File: src/rtl/key_pkg.sv
// rtl/key_pkg.sv - shared gesture decoder types and default timing constants
package key_pkg;

    typedef enum logic [2:0] {
        IDLE,
        PRESS1,
        WAIT_GAP,
        PRESS2,
        LONG_HELD
    } gesture_state_e;

    // Defaults assume a 50 MHz clock: 20 ms debounce, 1 s long press, 300 ms double gap
    localparam int KEY_DEBOUNCE_CYC   = 1_000_000;
    localparam int KEY_LONG_CYC       = 50_000_000;
    localparam int KEY_DOUBLE_GAP_CYC = 15_000_000;

    function automatic int max_int(input int a, input int b);
        return (a > b) ? a : b;
    endfunction

endpackage

File: src/rtl/key_gesture_decoder_if.sv
// rtl/key_gesture_decoder_if.sv - raw key input and debounced level / gesture pulse outputs
interface key_gesture_decoder_if;

    logic key_in;
    logic key_state;
    logic short_press;
    logic long_press;
    logic double_press;

    modport master (
        output key_in,
        input  key_state, short_press, long_press, double_press
    );

    modport slave (
        input  key_in,
        output key_state, short_press, long_press, double_press
    );

endinterface

File: src/rtl/key_debounce.sv
// rtl/key_debounce.sv - 2-FF synchronizer plus stable-count debouncer with press/release strobes
module key_debounce
    import key_pkg::*;
#(
    parameter int DEBOUNCE_CYC = KEY_DEBOUNCE_CYC
) (
    input  logic clk,
    input  logic rst_n,
    input  logic key_in,
    output logic key_state,
    output logic press_ev,
    output logic rel_ev
);

    localparam int CNT_W = $clog2(DEBOUNCE_CYC + 1);
    localparam logic [CNT_W-1:0] CNT_LAST = CNT_W'(DEBOUNCE_CYC - 1);

    logic             sync1;
    logic             sync2;
    logic [CNT_W-1:0] cnt;
    logic             pressed;
    logic             flip;

    assign pressed = ~sync2;
    assign flip    = (pressed != key_state) && (cnt == CNT_LAST);

    // Synchronizer resets to the released level so a held key is seen as a fresh press
    always_ff @(posedge clk or negedge rst_n) begin
        if (!rst_n) begin
            sync1 <= 1'b1;
            sync2 <= 1'b1;
        end else begin
            sync1 <= key_in;
            sync2 <= sync1;
        end
    end

    always_ff @(posedge clk or negedge rst_n) begin
        if (!rst_n) begin
            cnt <= '0;
        end else if ((pressed == key_state) || flip) begin
            cnt <= '0;
        end else begin
            cnt <= cnt + 1'b1;
        end
    end

    always_ff @(posedge clk or negedge rst_n) begin
        if (!rst_n) begin
            key_state <= 1'b0;
            press_ev  <= 1'b0;
            rel_ev    <= 1'b0;
        end else begin
            press_ev <= flip & ~key_state;
            rel_ev   <= flip & key_state;
            if (flip) begin
                key_state <= ~key_state;
            end
        end
    end

endmodule

File: src/rtl/key_gesture_decoder.sv
// rtl/key_gesture_decoder.sv - classifies debounced key gestures into short/long/double press pulses
module key_gesture_decoder
    import key_pkg::*;
#(
    parameter int DEBOUNCE_CYC   = KEY_DEBOUNCE_CYC,
    parameter int LONG_CYC       = KEY_LONG_CYC,
    parameter int DOUBLE_GAP_CYC = KEY_DOUBLE_GAP_CYC
) (
    input  logic                  clk,
    input  logic                  rst_n,
    key_gesture_decoder_if.slave  bus
);

    localparam int TIMER_W = $clog2(max_int(LONG_CYC, DOUBLE_GAP_CYC) + 1);
    localparam logic [TIMER_W-1:0] LONG_T  = TIMER_W'(LONG_CYC);
    localparam logic [TIMER_W-1:0] GAP_T   = TIMER_W'(DOUBLE_GAP_CYC);
    localparam logic [TIMER_W-1:0] TIMER_1 = TIMER_W'(1);

    gesture_state_e     state;
    gesture_state_e     state_nxt;
    logic [TIMER_W-1:0] timer;
    logic [TIMER_W-1:0] timer_nxt;
    logic [TIMER_W-1:0] timer_inc;
    logic               key_state;
    logic               press_ev;
    logic               rel_ev;
    logic               short_nxt;
    logic               long_nxt;
    logic               double_nxt;
    logic               short_q;
    logic               long_q;
    logic               double_q;

    key_debounce #(
        .DEBOUNCE_CYC(DEBOUNCE_CYC)
    ) u_debounce (
        .clk       (clk),
        .rst_n     (rst_n),
        .key_in    (bus.key_in),
        .key_state (key_state),
        .press_ev  (press_ev),
        .rel_ev    (rel_ev)
    );

    assign bus.key_state    = key_state;
    assign bus.short_press  = short_q;
    assign bus.long_press   = long_q;
    assign bus.double_press = double_q;

    assign timer_inc = (timer == '1) ? timer : timer + 1'b1;

    always_ff @(posedge clk or negedge rst_n) begin
        if (!rst_n) begin
            state    <= IDLE;
            timer    <= '0;
            short_q  <= 1'b0;
            long_q   <= 1'b0;
            double_q <= 1'b0;
        end else begin
            state    <= state_nxt;
            timer    <= timer_nxt;
            short_q  <= short_nxt;
            long_q   <= long_nxt;
            double_q <= double_nxt;
        end
    end

    // Timer holds the number of cycles since the strobe that entered PRESS1/WAIT_GAP
    always_comb begin
        state_nxt = state;
        timer_nxt = '0;
        case (state)
            IDLE: begin
                if (press_ev) begin
                    state_nxt = PRESS1;
                    timer_nxt = TIMER_1;
                end
            end
            PRESS1: begin
                if (rel_ev) begin
                    state_nxt = WAIT_GAP;
                    timer_nxt = TIMER_1;
                end else if (timer >= LONG_T) begin
                    state_nxt = LONG_HELD;
                end else begin
                    timer_nxt = timer_inc;
                end
            end
            WAIT_GAP: begin
                if (press_ev) begin
                    state_nxt = PRESS2;
                end else if (timer >= GAP_T) begin
                    state_nxt = IDLE;
                end else begin
                    timer_nxt = timer_inc;
                end
            end
            PRESS2: begin
                if (rel_ev) begin
                    state_nxt = IDLE;
                end
            end
            LONG_HELD: begin
                if (rel_ev) begin
                    state_nxt = IDLE;
                end
            end
            default: state_nxt = IDLE;
        endcase
    end

    // A simultaneous strobe always beats the timer expiry
    always_comb begin
        short_nxt  = (state == WAIT_GAP) && !press_ev && (timer >= GAP_T);
        long_nxt   = (state == PRESS1) && !rel_ev && (timer >= LONG_T);
        double_nxt = (state == PRESS2) && rel_ev;
    end

endmodule

File: src/flat_wrapper.sv
// flat-port wrapper written by rule: the top's interface ports become plain ports
module key_gesture_decoder_flat import key_pkg::*;
#(
    parameter int DEBOUNCE_CYC   = KEY_DEBOUNCE_CYC,
    parameter int LONG_CYC       = KEY_LONG_CYC,
    parameter int DOUBLE_GAP_CYC = KEY_DOUBLE_GAP_CYC
)
  (clk, rst_n, bus_key_in, bus_key_state, bus_short_press, bus_long_press, bus_double_press);
  key_gesture_decoder_if bus_i ();
  input  logic clk;
  input  logic rst_n;
  input wire logic [$bits(bus_i.key_in)-1:0] bus_key_in;
  output wire logic [$bits(bus_i.key_state)-1:0] bus_key_state;
  output wire logic [$bits(bus_i.short_press)-1:0] bus_short_press;
  output wire logic [$bits(bus_i.long_press)-1:0] bus_long_press;
  output wire logic [$bits(bus_i.double_press)-1:0] bus_double_press;
  assign bus_i.key_in = bus_key_in;
  assign bus_key_state = bus_i.key_state;
  assign bus_short_press = bus_i.short_press;
  assign bus_long_press = bus_i.long_press;
  assign bus_double_press = bus_i.double_press;
  key_gesture_decoder #(.DEBOUNCE_CYC(DEBOUNCE_CYC), .LONG_CYC(LONG_CYC), .DOUBLE_GAP_CYC(DOUBLE_GAP_CYC)) u_core (.clk(clk), .rst_n(rst_n), .bus(bus_i));
endmodule
File: config.mk
export PLATFORM = asap7
export DESIGN_NAME = key_gesture_decoder_flat
export DESIGN_NICKNAME = d
export VERILOG_FILES = /design/src/rtl/key_pkg.sv /design/src/rtl/key_gesture_decoder_if.sv /design/src/rtl/key_debounce.sv /design/src/rtl/key_gesture_decoder.sv /design/src/flat_wrapper.sv
export SDC_FILE = /design/constraint.sdc
export NUM_CORES = 1
export LEC_CHECK = 0
export BUFFER_PORTS_ARGS = -buffer_cell BUFx3_ASAP7_75t_R
export CAP_MARGIN = 20
export CORE_MARGIN = 3
export CORE_UTILIZATION = 40
export CORNER = BC
export CTS_BUF_LIST = BUFx4_ASAP7_75t_R BUFx8_ASAP7_75t_R BUFx16f_ASAP7_75t_R
export DETAILED_ROUTE_END_ITERATION = 16
export GPL_TIMING_DRIVEN = 0
export SYNTH_ARGS = -nofsm -noshare
export SYNTH_HDL_FRONTEND = slang
export SYNTH_HIERARCHICAL = 1
export SYNTH_MINIMUM_KEEP_SIZE = 0
export SYNTH_SLANG_ARGS = --single-unit
File: constraint.sdc
# times in ps, capacitances in fF
create_clock -name clk -period 340 [get_ports clk]
set_clock_uncertainty 15 [all_clocks]
set_input_delay 102 -clock clk [delete_from_list [all_inputs] [get_ports clk]]
set_output_delay 102 -clock clk [all_outputs]
set_load 2 [all_outputs]
==> results of run 1 <==
==> metal layers <==
| layer | vias up | track usage, % | wire length, um |
|---|---|---|---|
| M1 | 1101 | - | - |
| M2 | 1640 | 7.321 | 317 |
| M3 | 92 | 6.206 | 368 |
| M4 | 15 | 0.9631 | 35 |
| M5 | 0 | 1.134 | 16 |
| M6 | 0 | 0 | 0 |
| M7 | - | 0 | 0 |
==> how the worst max path moves through the flow <==
stage                                    from                    endpoint  slack, ps  cells past startpoint
CTS                 u_core/timer[1]$_DFF_PN0_  u_core/timer[18]$_DFF_PN0_         73                      5
detailed placement  u_core/timer[1]$_DFF_PN0_  u_core/timer[18]$_DFF_PN0_         77                      5
global route        u_core/timer[1]$_DFF_PN0_  u_core/timer[18]$_DFF_PN0_         67                      5
global placement    u_core/timer[1]$_DFF_PN0_  u_core/timer[18]$_DFF_PN0_         77                      5
floorplan           u_core/timer[1]$_DFF_PN0_  u_core/timer[18]$_DFF_PN0_         87                      5
finish              u_core/timer[1]$_DFF_PN0_  u_core/timer[18]$_DFF_PN0_         72                      5
==> flip-flops by register name (all words and copies together), names as in the netlist <==
name and flops:
u_core/u_debounce/sync1 1, u_core/timer 26, u_core/bus.double_press 1, u_core/u_debounce/sync2 1
u_core/u_debounce/rel_ev 1, u_core/bus.long_press 1, u_core/u_debounce/cnt 20, u_core/bus.short_press 1
u_core/state 3, u_core/u_debounce/key_state 1, u_core/u_debounce/press_ev 1
==> worst reg2reg max path: stages, from the launching register on <==
cell and delay (ps):
DFFASRHQNx1 60, OR5x1 49, OR5x2 51, OR4x1 37
XOR2x2 29, AND2x4 13
==> synthesized netlist by cell type (all sizes together) (2+ instances only) <==
master and n:
DFFASRHQN 57, INV 25, AND2 24, AND3 24, OR3 23, OAI21 16
NAND2 15, OR4 11, BUF 10, XNOR2 10, AO21 9, OA211 9
OR5 9, NOR2 8, OR2 8, XOR2 8, AND4 4, OA21 4
AO32 3, NOR3 3, AOI211 2, TIEHI 2
==> kinds of logic after synthesis <==
logic type / count (synthesis) / share of synthesized area, %
and+or+nand+nor: 131 / 28.52
DFF: 57 / 47.91
buffers and inverters: 35 / 4.882
xor gates and xnor gates: 18 / 6.434
AOI/OAI and AO/OA: 47 / 12.06
other: 2 / 0.1940
==> power by group <==
part / internal, mW / total (mW) / leakage, nW / switching, mW
clock: 0.0780 / 0.193 / 1.19 / 0.115
sequential: 0.141 / 0.143 / 5.72 / 0.00170
combinational: 0.00453 / 0.0181 / 18.2 / 0.0136
==> area by class of cell <==
class                      count  area, um^2
fill                         571       56.77
buffer                        10       1.108
sequential                    57       21.61
clock inverter                 7      0.6561
multi-input combinational    196       21.20
timing repair buffer           6      0.5249
inverter                      25       1.094
tie                           57       2.493
tap                           76       2.216
clock buffer                   9      0.9185
==> flow_summary.ini, run 1 <==
[synthesis]
synth_warnings = 34
postSynthCellCount = 290
ys_types = 37
netlist.top_cell.by_area = DFFASRHQNx1
synth.area.top_cells = DFFASRHQNx1 48%, OAI21x1 4.1%, OR3x1 4.1%
async_flop_share_pct = 100.0
syn_area_um2 = 45.10
synth_ff_type = DFFASRHQNx1
yosysSeqAreaShare_pct = 47.91
syn_avg_cell_area_um2 = 0.1555
ys_seq_elements = 57
synth_top_area_share_pct = 47.91

[clock_tree]
cts_max_path_buffers = 2
cts.sinks = 57
numCtsBuffers = 9
ctsHoldBuffers = 0
cts_setup_buffers = 0
cts_tree = done
cts-root-buf = BUFx4
clock_latency_ps = 46
cts_resized = 0
path_clk_slew_ps = 17
htreeDepth = 3

[sta]
period_share_pct = 78.84
max_slew_margin_pct = 59.75
setup_viol = 0
totalNegativeSetupSlack_ps = 0
tightest_slew_ps = 128.8
period_needed_ps = 268.1
rsz0062_at_grt = no
finalHoldViolations = 0
drv_slew = 0
whs_ps = 14.64
max_freq_ghz = 3.731
layout_setup_ws_ps = 71.94

[global_routing]
grt_pass1_vias = 2553
grt_use_total_pct = 3.217
grt_pass1_wl_um = 1208
overflow = 0
grt_max_degree = 58

[cells_and_area]
stdcell_count = 443
postLayoutCoreUtil_pct = 47.72
layout_common_cells = 57 x DFFASRHQNx1, 57 x TIEHIx1, 25 x INVx1
drive_gt1_share_pct = 29.70
area_growth_pct = 14.90
diodes = 0
layout.nets = 365
finish.instance_area_um2 = 51.82

[placed_design]
placed_cells = 427
io_buffers = 6
pre_cts_ws_ps = 77.01
dpl_cell_area_um2 = 50.24
dp_hpwl_um = 506.8
routabilityCongestion = 0.5195

[detailed_routing]
vias_per_cell = 6.429
antenna_left = 0
firstDrtPassIters = 4
drc = 0
drt-initial-drc-count = 56
num_vias = 2848
routed_wl_um = 738
wire_per_inst_um = 1.666

[setup_path]
worstPathRequired_ps = 357
crit_path_cell_trace = OR5x1 -> OR5x2 -> OR4x1 -> XOR2x2 -> AND2x4
cp.buffers_inverters = 0
crit_slowest_cell = DFFASRHQNx1
setup.worst_path.class = reg -> reg
r2r_cells = 5
crit_fanout = 7
cp.arrival_ps = 286
end_kind = register
max_stage_delay_ps = 60
regToRegSetupSlack_ps = 72
reg2reg_from = u_core/timer[1]$_DFF_PN0_
r2r-end = u_core/timer[18]$_DFF_PN0_
startpoint_type = register
path_delay_family = simple AND/OR/NAND/NOR gates

[floorplanning]
chipHeight_um = 16.62
core-area_um2 = 108.6
num_rows = 38
start_util_pct = 41.53
die_area_um2 = 276.1
io_pins = 7
fp.dieW_um = 16.62

[power_and_ir_drop]
power.density_nw_per_um2 = 6835
power.total_mw = 0.3542
ir_drop_uv = 2935
cellLeakagePower_nw = 25.06

[job]
cap_violations = 0

[worst_hold_path]
hold_class = reg -> reg
worstHoldStart = u_core/u_debounce/sync1$_DFF_PN1_
hold_depth = 1
holdPathEnd = u_core/u_debounce/sync2$_DFF_PN1_

[status]
status = completed
(Power assumes the default switching activity.)
==> run 2, diff against run 1 <==
- clock period: 340 -> 260 ps (I/O delays scaled with it)
==> run 2 against run 1 <==
Compared with the run above:
- setup slack got worse by 68 ps
- critical path depth is 3 higher
- core utilization grew 0.63 points
- fmax is 4.8% higher
- power up 31%
- critical endpoint is now u_core/timer[10]$_DFF_PN0_
- largest power group unchanged
- highest routed layer unchanged
==> flow_summary.ini, run 2 (synthesized netlist as in run 1, its figures left out) <==
[status]
status = completed

[placed_design]
io_buffers = 6
routabilityCongestion = 0.5195
dp_hpwl_um = 506.8
placed_cells = 427
pre_cts_ws_ps = -2.992

[setup_path]
startpoint_type = register
max_stage_delay_ps = 47
crit_fanout = 10
worstPathRequired_ps = 278
reg2reg_from = u_core/timer[8]$_DFF_PN0_
critical_path.startpoint = u_core/timer[8]$_DFF_PN0_
path_delay_family = simple AND/OR/NAND/NOR gates
end_kind = register
crit_path_cell_trace = BUFx3 -> OR5x1 -> OR5x2 -> BUFx6f -> NOR2x1 -> BUFx6f -> OR3x1 -> AND3x1
cp.buffers_inverters = 3
cpMostUsedCell = BUFx6f
crit_slowest_cell = OR5x2
setup.worst_path.class = reg -> reg
cp.arrival_ps = 273

[detailed_routing]
drc = 0
routed_wl_um = 752
num_vias = 2852
wire_per_inst_um = 1.671
vias_per_cell = 6.338
antenna_left = 0
drt-initial-drc-count = 65
firstDrtPassIters = 5

[global_routing]
overflow = 0
use_m4_pct = 0.9631
grt.busiest_layer = M2
grt_pass1_vias = 2570
grt_max_degree = 58
grtUsagem2_pct = 7.382
use_m3_pct = 6.312
grt_use_total_pct = 3.253
grt_pass1_wl_um = 1220

[cells_and_area]
area_growth_pct = 16.42
top_regs = u_core/timer (26), u_core/u_debounce/cnt (20), u_core/state (3)
postLayoutCoreUtil_pct = 48.35
regMostFlops = u_core/timer
layout.nets = 372
layout_common_cells = 57 x DFFASRHQNx1, 57 x TIEHIx1, 25 x INVx1
drive_gt1_share_pct = 31.28
largest_register_ffs = 26
stdcell_count = 450
fill_cells = 575
diodes = 0

[clock_tree]
numCtsBuffers = 9
ctsHoldBuffers = 0
cts.sinks = 57
cts-root-buf = BUFx4
htreeDepth = 3
path_clk_slew_ps = 18
cts_tree = done
clock_latency_ps = 47
cts_max_path_buffers = 2

[sta]
drv_slew = 0
layout_setup_ws_ps = 4.197
max_slew_margin_pct = 60.05
finalHoldViolations = 0
rsz0062_at_grt = no
period_needed_ps = 255.8
period_share_pct = 98.39
tightest_slew_ps = 127.8
setup_viol = 0
max_freq_ghz = 3.909

[floorplanning]
io_pins = 7
chipHeight_um = 16.62
die_area_um2 = 276.1
core-area_um2 = 108.6
fp.dieW_um = 16.62
start_util_pct = 41.53
num_rows = 38

[job]
cap_violations = 0

[power_and_ir_drop]
cellLeakagePower_nw = 26.36
ir_drop_uv = 3859
power.density_nw_per_um2 = 8825

[worst_hold_path]
hold_class = in -> reg
worstHoldStart = bus_key_in
## run 2: cell types whose count changed in the layout (fill, tap and decap cells not counted)
cell    previous run  this run
BUFx3              7        13
BUFx6f             5         6
OR3x1             21        20
OR3x2              0         1
## run 2: path summary, 6_finish.rpt
| path | to | slack, ps | cells past startpoint |
|---|---|---|---|
| min reg2reg | u_core/u_debounce/sync2$_DFF_PN1_ | 15 | 1 |
| max in group asynchronous | u_core/u_debounce/sync1$_DFF_PN1_ | 141 | 1 |
| max reg2reg | u_core/timer[10]$_DFF_PN0_ | 4 | 8 |
| max | u_core/timer[10]$_DFF_PN0_ | 4 | 8 |
| min in group asynchronous | u_core/state[0]$_DFFE_PN0P_ | 37 | 1 |
| min | u_core/u_debounce/sync1$_DFF_PN1_ | 13 | 1 |
## run 2: layer usage
layer | part of all wire (%) | wire length [um]
M2 | 43 | 326
M3 | 50 | 377
M4 | 4.1 | 31
M5 | 2.1 | 16
M6 | 0 | 0
M7 | 0 | 0
## run 2: final cells by class
| class | count | area (um^2) | share of cell area [%] |
|---|---|---|---|
| Clock buffer | 9 | 0.9185 | 1.750 |
| Buffer | 10 | 1.108 | 2.111 |
| Clock inverter | 7 | 0.6561 | 1.250 |
| Sequential cell | 57 | 21.61 | 41.16 |
| Tie cell | 57 | 2.493 | 4.749 |
| Tap cell | 76 | 2.216 | 4.221 |
| Timing Repair Buffer | 13 | 1.196 | 2.277 |
| Inverter | 25 | 1.094 | 2.083 |
| Multi-Input combinational cell | 196 | 21.21 | 40.41 |
## run 2: metrics by stage
stage                     hold WS, ps  setup TNS [ps]  power (mW)  cell area (um^2)
after floorplan                 15.83               0      0.2075             47.50
after global placement          15.98          -2.572      0.2156             50.24
after detailed placement        16.25          -2.992      0.2157             50.24
after CTS                       11.50               0      0.4674             52.14
after global routing            10.28               0      0.4791             52.50
final                           13.19               0      0.4633             52.50
## run 2: worst register-to-register path: stages, from the launching register on
cell	delay, ps
DFFASRHQNx1	40
BUFx3	20
OR5x1	40
OR5x2	47
BUFx6f	17
NOR2x1	11
BUFx6f	19
OR3x1	15
AND3x1	18
## run 2: repair_timing
action	4_1_cts	5_1_grt
gates resized for setup	0	1
setup buffers	3	4
gates cloned	0	0
endpoints found under the setup margin	1	16
pin swaps	2	1
## run 2: power breakdown
| part | internal [mW] | switching [mW] |
|---|---|---|
| clock network | 0.102 | 0.151 |
| logic | 0.00592 | 0.0178 |
| registers | 0.184 | 0.00222 |
==> run 3, diff against run 2 <==
- ABC_AREA: unset -> 1
==> run 3 against run 2 <==
Compared with the run above:
- combinational power up 17%
- register-to-register slack better by 6 ps
- hold slack worse by 0.096 ps
- non-clock buffer count down 6
- via count up 24%
- clock power up 5%
- largest cell class is now multi-input gates
- largest power group unchanged
==> flow_summary.ini, run 3 <==
[status]
status = completed

[placed_design]
io_buffers = 6
routabilityCongestion = 0.5003
dpl_cell_area_um2 = 63.28
dp_hpwl_um = 716.6

[setup_path]
crit_fanout = 8
crit_slowest_cell = DFFASRHQNx1
max_stage_delay_ps = 63
cpMostUsedCell = NOR2x2
end_kind = register
setup.worst_path.class = reg -> reg
worstPathRequired_ps = 277
r2r_cells = 8
crit_path_cell_trace = NOR2x2 -> NAND2x1 -> NOR2x2 -> NAND2x2 -> NOR2x2 -> OR3x1 -> NAND2x1 -> AND3x2
r2r-end = u_core/timer[13]$_DFF_PN0_
reg2reg_from = u_core/timer[7]$_DFF_PN0_
cp.arrival_ps = 267
startpoint_type = register
regToRegSetupSlack_ps = 10

[synthesis]
synth_top_area_share_pct = 37.36
postSynthCellCount = 431
yosysSeqAreaShare_pct = 37.36
synth_warnings = 34
ys_seq_elements = 57
syn_avg_cell_area_um2 = 0.1342
ys_types = 30
netlist.top_cell.by_area = DFFASRHQNx1
synth_ff_type = DFFASRHQNx1
syn_area_um2 = 57.84
async_flop_share_pct = 100.0
synth.area.top_cells = DFFASRHQNx1 37%, NOR2x1 11%, NAND2x1 6.4%
yosysMostFrequentCell = NOR2x1
synth_common_cells = 74 x NOR2x1, 71 x INVx1, 57 x DFFASRHQNx1, 42 x NAND2x1, 25 x OAI21x1

[sta]
max_slew_margin_pct = 52.90
totalNegativeSetupSlack_ps = 0
setup_viol = 0
tightest_slew_ps = 150.7
period_share_pct = 96.14
finalHoldViolations = 0
rsz0062_at_grt = no
period_needed_ps = 250.0
drv_slew = 0
max_freq_ghz = 4.001

[detailed_routing]
wire_per_inst_um = 1.596
drc = 0
routed_wl_um = 948
m2Wirelength_um = 393
drt-initial-drc-count = 77
num_vias = 3533
highest_layer = M5
wl_m4_um = 37
vias_per_cell = 5.948
firstDrtPassIters = 2
antenna_left = 0
m3WireLength_um = 492

[power_and_ir_drop]
power.density_nw_per_um2 = 7403
cellLeakagePower_nw = 30.93
ir_drop_uv = 2417
power.total_mw = 0.4810

[worst_hold_path]
worstHoldStart = bus_key_in
hold_class = in -> reg
hold_depth = 1
holdPathEnd = u_core/u_debounce/sync1$_DFF_PN1_

[clock_tree]
path_clk_slew_ps = 16
cts_setup_buffers = 0
clock_latency_ps = 47
cts_tree = done
numCtsBuffers = 9
cts.sinks = 57
htreeDepth = 3
cts_resized = 0
ctsHoldBuffers = 0
cts-root-buf = BUFx4
cts_max_path_buffers = 2

[cells_and_area]
largest_register_ffs = 26
fill_cells = 750
layout_common_cells = 74 x NOR2x1, 71 x INVx1, 57 x DFFASRHQNx1, 57 x TIEHIx1, 42 x NAND2x1
top_regs = u_core/timer (26), u_core/u_debounce/cnt (20), u_core/state (3)
drive_gt1_share_pct = 19.49
diodes = 0
finish.instance_area_um2 = 64.97
postLayoutCoreUtil_pct = 46.68
area_growth_pct = 12.33
regMostFlops = u_core/timer
layout.nets = 506
layout_commonest_cell = NOR2x1

[floorplanning]
io_pins = 7
chipHeight_um = 18.02
die_area_um2 = 324.9
start_util_pct = 41.56
num_rows = 43
core-area_um2 = 139.2
fp.dieW_um = 18.02

[job]
cap_violations = 0

[global_routing]
grt_max_degree = 58
grt_use_total_pct = 3.729
overflow = 0
grt_pass1_wl_um = 1567
grt_pass1_vias = 3354
run 3: cell families (layout without fill, tap and decap cells):
family | count (synthesis) | after routing | share of synthesized area (%)
flip-flops | 57 | 57 | 37.36
buffers and inverters | 85 | 107 | 7.941
AND/OR/NAND/NOR | 203 | 203 | 36.35
XOR/XNOR | 21 | 21 | 5.823
AO/OA/AOI/OAI | 63 | 63 | 12.38
other | 2 | 57 | 0.1512
run 3: layer usage:
layer  up-vias  global-route usage (%)
M3          88                   7.636
M2        2002                   7.911
M7           -                       0
M6           0                       0
M4          19                   1.010
M5           0                   1.553
M1        1424                       -
run 3: layout make-up:
type | count | area [um^2] | share of cell area, %
multi-input combinational | 287 | 31.55 | 48.56
buffer | 11 | 1.312 | 2.020
clock buffer | 12 | 1.371 | 2.110
clock inverter | 4 | 0.3208 | 0.4937
sequential | 57 | 21.61 | 33.26
tap | 86 | 2.508 | 3.860
tie | 57 | 2.493 | 3.838
timing repair buffer | 6 | 0.5249 | 0.8079
inverter | 74 | 3.281 | 5.049
run 3: worst max path at each step:
| stage | from | to | slack, ps | cells after the start |
|---|---|---|---|---|
| after global routing | u_core/timer[7]$_DFF_PN0_ | u_core/timer[13]$_DFF_PN0_ | 2 | 8 |
| after CTS | u_core/timer[7]$_DFF_PN0_ | u_core/timer[13]$_DFF_PN0_ | 11 | 8 |
| after floorplan | u_core/timer[7]$_DFF_PN0_ | u_core/timer[13]$_DFF_PN0_ | 31 | 8 |
| after detailed placement | u_core/timer[7]$_DFF_PN0_ | u_core/timer[13]$_DFF_PN0_ | 15 | 8 |
| after global placement | u_core/timer[7]$_DFF_PN0_ | u_core/timer[13]$_DFF_PN0_ | 16 | 8 |
| final | u_core/timer[7]$_DFF_PN0_ | u_core/timer[13]$_DFF_PN0_ | 10 | 8 |
run 3: power by group:
group / internal (mW) / switching (mW) / leakage (nW)
clock: 0.134 / 0.132 / 1.29
combinational: 0.00680 / 0.0209 / 23.9
sequential: 0.185 / 0.00235 / 5.72
total: 0.326 / 0.155 / 30.9
run 3: worst max-delay path, delay by kind of cell, from the launching register on:
| family | cells | cell delay, ps |
|---|---|---|
| and+or+nand+nor | 8 | 155 |
| DFF | 1 | 63 |
run 3: per-stage QoR:
step / setup slack, ps / hold slack (ps) / instances
after floorplan: 30.86 / 15.83 / 486
after global placement: 16.42 / 16.11 / 578
after detailed placement: 15.28 / 16.36 / 578
after CTS: 10.96 / 10.16 / 594
after global routing: 1.649 / 8.231 / 594
final: 10.03 / 13.10 / 594
